$ cat src/rtl/imm_extend_pipe.sv
// RISC-V immediate generator with a small output FIFO between decode and the execute operand mux.
// The immediate is decoded as the instruction is accepted; the consumer only sees registered FIFO state.
module imm_extend_pipe #(
  parameter int unsigned XLEN  = 32,
  parameter int unsigned DEPTH = 2
) (
  input  logic                       clk,
  input  logic                       reset,
  input  logic                       in_valid,
  output logic                       in_ready,
  input  logic [31:0]                instr,
  input  logic [2:0]                 ImmSrc,
  output logic                       out_valid,
  input  logic                       out_ready,
  output logic [XLEN-1:0]            ImmExt,
  output logic                       imm_err,
  output logic [$clog2(DEPTH+1)-1:0] occupancy
);

  localparam int unsigned CntW = $clog2(DEPTH + 1);
  localparam int unsigned PtrW = (DEPTH > 1) ? $clog2(DEPTH) : 1;
  localparam logic [CntW-1:0] DepthCnt = CntW'(DEPTH);
  localparam logic [PtrW-1:0] LastPtr  = PtrW'(DEPTH - 1);

  logic [XLEN-1:0]  imm_mem_q [DEPTH];
  logic [DEPTH-1:0] err_mem_q;
  logic [PtrW-1:0]  wr_ptr_q, wr_ptr_d;
  logic [PtrW-1:0]  rd_ptr_q, rd_ptr_d;
  logic [CntW-1:0]  count_q, count_d;

  logic [XLEN-1:0]  dec_imm;
  logic             dec_err;
  logic             push, pop;

  // Format decode; selects 110/111 still produce an entry, flagged as an error.
  always_comb begin
    dec_imm = '0;
    dec_err = 1'b0;
    case (ImmSrc)
      3'b000: dec_imm = {{(XLEN-12){instr[31]}}, instr[31:20]};
      3'b001: dec_imm = {{(XLEN-12){instr[31]}}, instr[31:25], instr[11:7]};
      3'b010: dec_imm = {{(XLEN-12){instr[31]}}, instr[7], instr[30:25], instr[11:8], 1'b0};
      3'b011: dec_imm = {{(XLEN-20){instr[31]}}, instr[19:12], instr[20], instr[30:21], 1'b0};
      3'b100: dec_imm = XLEN'($signed({instr[31:12], 12'h000}));
      3'b101: dec_imm = XLEN'(instr[19:15]);
      default: dec_err = 1'b1;
    endcase
  end

  assign out_valid = (count_q != '0);
  assign pop       = out_valid && out_ready;
  // A full FIFO can still accept when the head leaves in the same cycle.
  assign in_ready  = (count_q < DepthCnt) || pop;
  assign push      = in_valid && in_ready;
  assign occupancy = count_q;
  assign ImmExt    = out_valid ? imm_mem_q[rd_ptr_q] : '0;
  assign imm_err   = out_valid ? err_mem_q[rd_ptr_q] : 1'b0;

  always_comb begin
    wr_ptr_d = wr_ptr_q;
    rd_ptr_d = rd_ptr_q;
    count_d  = count_q;
    if (push) begin
      wr_ptr_d = (wr_ptr_q == LastPtr) ? '0 : wr_ptr_q + 1'b1;
    end
    if (pop) begin
      rd_ptr_d = (rd_ptr_q == LastPtr) ? '0 : rd_ptr_q + 1'b1;
    end
    unique case ({push, pop})
      2'b10:   count_d = count_q + 1'b1;
      2'b01:   count_d = count_q - 1'b1;
      default: count_d = count_q;
    endcase
  end

  always_ff @(posedge clk) begin
    if (reset) begin
      wr_ptr_q <= '0;
      rd_ptr_q <= '0;
      count_q  <= '0;
    end else begin
      wr_ptr_q <= wr_ptr_d;
      rd_ptr_q <= rd_ptr_d;
      count_q  <= count_d;
    end
  end

  // Storage needs no reset: out_valid masks entries that were never written.
  always_ff @(posedge clk) begin
    if (push && !reset) begin
      imm_mem_q[wr_ptr_q] <= dec_imm;
      err_mem_q[wr_ptr_q] <= dec_err;
    end
  end

  always_ff @(posedge clk) begin
    if (!reset) begin
      assert (!(pop && count_q == '0));
      assert (!(push && !pop && count_q == DepthCnt));
    end
  end

endmodule

$ cat config.mk
export PLATFORM = ihp-sg13g2
export DESIGN_NAME = imm_extend_pipe
export DESIGN_NICKNAME = d
export VERILOG_FILES = /design/src/rtl/imm_extend_pipe.sv
export SDC_FILE = /design/constraint.sdc
export NUM_CORES = 1
export LEC_CHECK = 0
export BUFFER_PORTS_ARGS = -buffer_cell sg13g2_buf_2
export CORE_ASPECT_RATIO = 1.4
export CORE_MARGIN = 20
export CORE_UTILIZATION = 45
export CTS_CLUSTER_SIZE = 7
export DETAILED_ROUTE_END_ITERATION = 6
export PLACE_DENSITY = 0.68
export SETUP_SLACK_MARGIN = 0.1
export SYNTH_ARGS = -nofsm -noshare
export SYNTH_HDL_FRONTEND = slang
export SYNTH_SLANG_ARGS = --single-unit
$ cat constraint.sdc
create_clock -name clk -period 1.2 [get_ports clk]
set_input_delay 0.18 -clock clk [delete_from_list [all_inputs] [get_ports clk]]
set_output_delay 0.18 -clock clk [all_outputs]
set_load 0.005 [all_outputs]
==> run summary, run 1 <==
The run finished, with violations left. The final reports fail on fanout limit. In the final layout, the share of cells above drive strength 1 is 0.266.

For this run, the number of Yosys warnings is 1. The flow inserted 0 tap cells. The maximum VDD drop is 10600 µV. The data arrival time at the worst-slack endpoint is 950 ps.

The synthesized instance count is 437. The unique cell type count in the Yosys netlist is 28. The leakage power figure is 0.388 µW. The final HPWL from detailed placement is 11200 µm.

The number of synthesized register bits is 71. The die area is 26800 µm². The largest driver fanout on the critical path came out at 8. Setup violations remaining at the end of the flow were counted as 0. The kind of path behind the tightest hold check is input port to flip-flop. The die is 186 µm tall. Among all stages on the critical path, the largest delay is contributed by sg13g2_dfrbpq_2. The number of buffers created by CTS is 17. The first-pass GRT wire length came out at 22200 µm.

Walking the worst path, the cells encountered are buf_8 -> buf_8 -> nand2b_1 -> a21oi_2 -> buf_2. The number of cells on the worst reg-to-reg path is 7. The total count of hold-check failures in the final report is 0. The number of diodes added for antenna fixing came out at 0. Ranked by total cell area, the synthesized netlist is headed by sg13g2_dfrbpq_1 51%, sg13g2_nand2_1 11%, sg13g2_o21ai_1 8.5%, sg13g2_a21oi_1 6.1%, sg13g2_nand2b_1 4.8%. Setup repair after global routing could not meet its margin everywhere. The kind of cell adding the most delay to the critical path is buffers and inverters. The area share of xor/xnor cells in the synthesized design is 0.00638.

The number of pins with negative max-slew slack in the final report is 0. The type of the setup path with the least slack is flip-flop to primary output. Buffers placed on the I/O ports in this run total 68.

After clock tree synthesis, the flow added hold-fix buffers numbering 0. The final clock skew came out at 8.34 ps. The clock latency of the later-clocked register in the worst-skew pair came out at 300 ps. The worst relative slew slack is 0.883. The transition at the pin with the smallest max-transition slack came out at 293 ps.

After filler insertion, the fill cell instance count of the layout stands at 732. The combined area of the multi-input logic cells is 3070 µm². The power density normalized to cell area came out at 830 nW/µm². After detailed routing, the number of vias per cell comes to 5.38. The boundary pin count is 76. For this run, the register share of the synthesized area comes to 0.509. Relative to the synthesized area, the layout overhead comes to 38.3%. TritonCTS built the clock tree. In this run the mean area of a mapped cell was 15.6 µm². The number of buffer and inverter stages on the critical path is 3.

The simple-gate share of the synthesized area came out at 0.235. The count of H-tree levels built during CTS came out at 4. For this configuration, the core starts out at a cell density of 0.471. The number of cells on the critical path is 5. The count of non-filler cells in the finished layout came out at 631. The site row count is 37.

The sequential cells in the finished layout cover a total of 3480 µm². The count of maximum capacitance violations came out at 0. The buffer levels on the longest clock path is 2.

The worst hold path was traced through 2 stages. The sort of element at the end of the critical path is a primary output. Once detail routing completed, the nets flagged for antenna violations numbered 0. For this run, design rule violations remaining after detail routing come to 0. The clock sink total came out at 71. The die width came out at 144 µm.

The clock transition at the registers of the reported paths is 30 ps. Dividing the detail-routed wire length by the instance count gives 23.2 µm. The worst setup path is launched from a flip-flop. The most frequent cell on the critical path is sg13g2_buf_8.

The leading cell type in the layout, fill and taps excluded is sg13g2_nand2_1. The clock period minus worst slack is 1130 ps. Entering global routing, the biggest net connects 17 pins.

The share of the synthesized area in compound gates (AO/OA/AOI/OAI) was 0.176. In the global route stage, overall resource usage came out at 0.0753. The number of global-route vias before repair is 3433.

The post-synthesis cell type with the largest combined area is sg13g2_dfrbpq_1. The delay of the slowest cell on the worst path is 210 ps. The total negative setup slack came out at 0 ps. The total standard cell area after synthesis came out at 6830 µm². The number of DRC markers after the initial detailed-route iteration is 228.

The floorplan core area is 14500 µm². The initial antenna violation count came out at 0. The pre-antenna-repair detailed-routing pass consisted of 4 iterations.

The worst path required time is 1020 ps. The global placer's final weighted congestion came out at 0.580. The max-fanout violation count came out at 1.

For this run, the top clock speed supported by timing is 883 MHz. The net total in the final layout is 663. Including well taps, the total number of placed cells is 589. The mux contribution to synthesized area came out at 0.0133. Summing over every cut layer, the via total after detailed routing is 3394. The proportion of netlist area held by the largest area contributor came out at 0.509. Leaving out fill and tap cells, the most frequent cells in the layout are 104 x sg13g2_nand2_1, 79 x sg13g2_buf_2, 71 x sg13g2_tiehi. By area, the combinational part of the netlist is dominated by simple AND/OR/NAND/NOR gates. The total global routing overflow came out at 0. The detailed-route wire length is 14600 µm. The clock tree root buffer cell is sg13g2_buf_8. The ratio of final minimum period to clock period is 0.944.
==> metrics by stage <==
| stage | util | setup slack [ps] | hold WS [ps] | area, µm² | power, µW |
|---|---|---|---|---|---|
| 6_report | 0.651 | 67.6 | 62.1 | 9450 | 7840 |
| 5_1_grt | 0.651 | 29.0 | 56.0 | 9450 | 8120 |
| 4_1_cts | 0.631 | 58.1 | 47.4 | 9150 | 7800 |
| 3_5_place_dp | 0.555 | 63.9 | 276 | 8050 | 4840 |
| 3_3_place_gp | 0.555 | 106 | 273 | 8050 | 4800 |
| 2_1_floorplan | - | 274 | 233 | 7340 | 4520 |
==> cells by family after synthesis <==
family                    Yosys count
and+or+nand+nor                   192
AOI/OAI and AO/OA                 125
DFF                                71
buffers and inverters              40
muxes                               5
xor gates and xnor gates            3
other                               1
==> per-layer routing <==
metal	global-route usage	wire length, µm
Metal3	0.110	5840
Metal5	0	0
Metal4	0	438
Metal2	0.205	8340
==> path summary, 6_finish.rpt <==
| kind | startpoint | to | slack [ps] |
|---|---|---|---|
| setup / recovery | flip-flop | ImmExt[10] | 70 |
| hold / removal | reset | occupancy[0]$_SDFFE_PP0P_ | 60 |
| setup reg to reg | occupancy[1]$_SDFFE_PP0P_ | imm_mem_q[1][11]$_DFFE_PP_ | 140 |
| hold reg to reg | imm_mem_q[0][18]$_DFFE_PP_ | imm_mem_q[0][18]$_DFFE_PP_ | 280 |
==> power by group <==
group	total, µW	internal (µW)	switching [µW]
combinational	976	472	503
sequential	4010	3850	165
clock	2850	2010	832
==> synth_stat cells <==
cell type and instances:
sg13g2_nor2b_2 3, sg13g2_nand3_1 18, sg13g2_nor3_1 1, sg13g2_xnor2_1 1, sg13g2_buf_4 7, sg13g2_nand2b_2 1, sg13g2_and4_1 8, sg13g2_nand3b_1 1
sg13g2_a21oi_2 10, sg13g2_buf_8 4, sg13g2_nand2_1 105, sg13g2_mux2_1 5, sg13g2_tiehi 1, sg13g2_buf_1 19, sg13g2_a21oi_1 46, sg13g2_nand2b_1 36
sg13g2_inv_1 5, sg13g2_nor2b_1 3, sg13g2_dfrbpq_1 71, sg13g2_and3_1 2, sg13g2_and2_2 1, sg13g2_nor2_1 12, sg13g2_buf_2 5, sg13g2_o21ai_1 64
sg13g2_a21o_1 1, sg13g2_and2_1 1, sg13g2_xor2_1 2, sg13g2_a22oi_1 4
==> state kept, by name, summed over array words and instances, names as in the netlist, named ones only <==
register and count:
err_mem_q 2, imm_mem_q 64, occupancy 2, rd_ptr_q 1, wr_ptr_q 1
==> final cells by class <==
type / instances / share of cell area
Clock inverter: 9 / 0.00519
Sequential cell: 71 / 0.369
Timing Repair Buffer: 133 / 0.164
Clock buffer: 17 / 0.0793
Multi-Input combinational cell: 325 / 0.325
Inverter: 5 / 0.00288
Tie cell: 71 / 0.0546
==> what timing repair did <==
action	4_1_cts	5_1_grt
pin swaps	21	7
resized for setup	41	33
endpoints found under the setup margin	34	84
setup buffers	9	7
Power figures use the tool's default switching activity.
==> run 2: changes to the inputs <==
==> constraint.sdc (replaced) <==
create_clock -name clk -period 1.2 [get_ports clk]
set_input_delay 0.18 -clock clk [delete_from_list [all_inputs] [get_ports clk]]
set_output_delay 0.18 -clock clk [all_outputs]
set_load 0.1 [all_outputs]
==> run summary, run 2 (same netlist as run 1, synthesis figures left out) <==
The pin count of the biggest net entering global routing is 17. The smallest clock period supported by the final layout is computed as 1230 ps. The count of H-tree levels built during CTS is 4. Setup repair after global routing could not meet its margin everywhere. The count of nets left with antenna violations once routing finished came out at 0. Of the total power, combinational logic draws 0.196. The die area is 26800 µm². The number of flip-flops under the largest register name is 64. TritonCTS built the clock tree.

The average wire length per cell after detail routing came out at 24.9 µm. The synthesis-to-layout area growth is 59.2%. The nature of the critical path startpoint is a flip-flop.

The worst-case IR drop observed on VDD is 9750 µV. The net total in the final layout came out at 667. The number of pins with negative max-slew slack in the final report was 0. Grouping stages by cell kind, the critical path spends the most delay in buffers and inverters. The global placer's final weighted congestion is 0.546. The Metal2 wire length came out at 9080 µm.

Of the total power, the share spent switching nets is 0.226. The fraction of power consumed by the clock network is 0.340. The most frequent cell on the critical path is sg13g2_buf_16.

In this run the power density over the cells is 795 nW/µm². The clock sink total came out at 71. 76 I/O pins were placed. The number of port buffers came out at 68. The final core area utilization is 0.750. The clock transition at the registers of the reported paths came out at 30 ps. At the pin with the least slew margin, the transition time is 285 ps.

The worst path required time is 1020 ps. The worst setup path is captured at a primary output. Among all stages on the critical path, the largest delay is contributed by sg13g2_dfrbpq_2. The number of buffers created by CTS is 17.

The placed cell area came out at 9320 µm². The highest attainable clock frequency is 815 MHz. The checks that failed: fanout limit, setup timing.

The detail-routed via count per cell came out at 5.50. The floorplan core area is 14500 µm². The Metal3 wire length is 6230 µm. The leakage power figure is 0.350 µW. The starting utilization of the core area came out at 0.471. The path class of the tightest hold or removal check is input port to flip-flop. The least setup slack across all paths after layout came out at -27.4 ps.

The total DRC errors in the routed layout came out at 0. The first-pass GRT wire length is 23900 µm. The routed wire length on Metal4 came out at 620 µm.

The site row count came out at 37. Leaving out fill and tap cells, the most frequent cell in the layout is sg13g2_nand2_1. At the worst endpoint, the arrival time is 1050 ps. The run finished, with violations left. The ratio of final minimum period to clock period is 1.02. The final HPWL from detailed placement came out at 11800 µm. Traced cell by cell, the critical path runs through buf_8 -> buf_16 -> nand2b_1 -> a21oi_2 -> buf_16. For this design the total switching power over the nets is 1950 µW.

In the final layout, the share of cells above drive strength 1 is 0.307. The max-fanout violation count came out at 1. Internal power comes to 6690 µW. The critical path in this run is classified as flip-flop to primary output. The final standard cell area without fillers is 10900 µm². The number of diodes added for antenna fixing is 0. The detailed-route wire length came out at 15900 µm. The total number of vias is 3525. For the worst-skew pair, the clock arrives at the later sink with an insertion delay of 300 ps.

The delay of the slowest cell on the worst path came out at 210 ps. During tapcell insertion the tool placed 0 well taps. The number of buffer and inverter stages on the critical path came out at 3. The first detailed-routing pass took 4 iterations.

The share of total power dissipated in sequential elements is 0.465. In this run the deepest clock path goes through 2 buffers. The final clock skew came out at 5.08 ps. The die width is 144 µm. More flip-flops sit in one register than any other, and that register is imm_mem_q. The count of maximum capacitance violations came out at 0. The tree is rooted in a sg13g2_buf_8. The largest driver fanout on the critical path is 8. In the layout the commonest cells are 99 x sg13g2_nand2_1, 71 x sg13g2_tiehi, 68 x sg13g2_dfrbpq_1. The total global routing overflow is 0. The overall track demand over capacity in global routing came out at 0.0809.

The number of DRC markers after the initial detailed-route iteration came out at 128. The tightest hold path in the finished design has a slack of 64.3 ps. The initial antenna violation count is 0. The die boundary height is 186 µm. The final setup violation count came out at 6.

The number of global-route vias before repair came out at 3485. The total count of hold-check failures in the final report came out at 0. The total negative setup slack is -75.7 ps. The worst relative slew slack came out at 0.886.
## run 2: changes by cell type in the layout (fill, tap and decap cells not counted), moves of 5 or more
cell / change
sg13g2_a21oi_2: +10
sg13g2_buf_16: +32
sg13g2_nand2_1: -5
sg13g2_nand2_2: +5
sg13g2_nor2_2: +6
sg13g2_a21oi_1: -10
sg13g2_nor2_1: -6
sg13g2_buf_2: -32
## run 2: metal layers
layer / part of all wire / track usage
Metal3: 0.39 / 0.113
Metal5: 0 / 0
Metal2: 0.57 / 0.219
Metal4: 0.039 / 0.00849
## run 2: layout make-up
class | count | area [µm²]
Multi-Input combinational cell | 325 | 3170
Clock inverter | 9 | 49.0
Clock buffer | 23 | 793
Sequential cell | 71 | 3480
Timing Repair Buffer | 137 | 2820
Fill cell | 604 | 3630
Tie cell | 71 | 515
Inverter | 5 | 39.9
## run 2: per-stage QoR
| stage | power [µW] | setup slack [ps] | std cells |
|---|---|---|---|
| after global placement | 5490 | 83.0 | 590 |
| after global routing | 8930 | -97.1 | 641 |
| after floorplan | 4960 | -75.1 | 507 |
| after detailed placement | 5540 | 69.1 | 590 |
| final | 8650 | -27.4 | 641 |
| after CTS | 8580 | -38.6 | 628 |
## run 2: power by group through the flow
| stage | clock, µW | sequential (µW) | combinational (µW) |
|---|---|---|---|
| after global placement | 0 | 4020 | 1470 |
| after detailed placement | 0 | 4040 | 1510 |
| after floorplan | 0 | 4000 | 963 |
| final | 2940 | 4020 | 1690 |
| after CTS | 2950 | 4010 | 1610 |
| after global routing | 3070 | 4050 | 1810 |
## run 2: path summary, 6_finish.rpt
path / from / to / slack [ps] / cells past startpoint
max: flip-flop / ImmExt[30] / -30 / 5
min: reset / occupancy[0]$_SDFFE_PP0P_ / 60 / 2
max reg2reg: occupancy[1]$_SDFFE_PP0P_ / imm_mem_q[1][20]$_DFFE_PP_ / 120 / 8
min reg2reg: imm_mem_q[0][16]$_DFFE_PP_ / imm_mem_q[0][16]$_DFFE_PP_ / 280 / 2
## run 2: what timing repair did
item                                    CTS  global route
endpoints found under the setup margin   34            89
pin swaps                                30             4
hold buffers                              0             0
hold endpoints to repair                  0             0
setup buffers                             6            13
gates resized for setup                  49            35
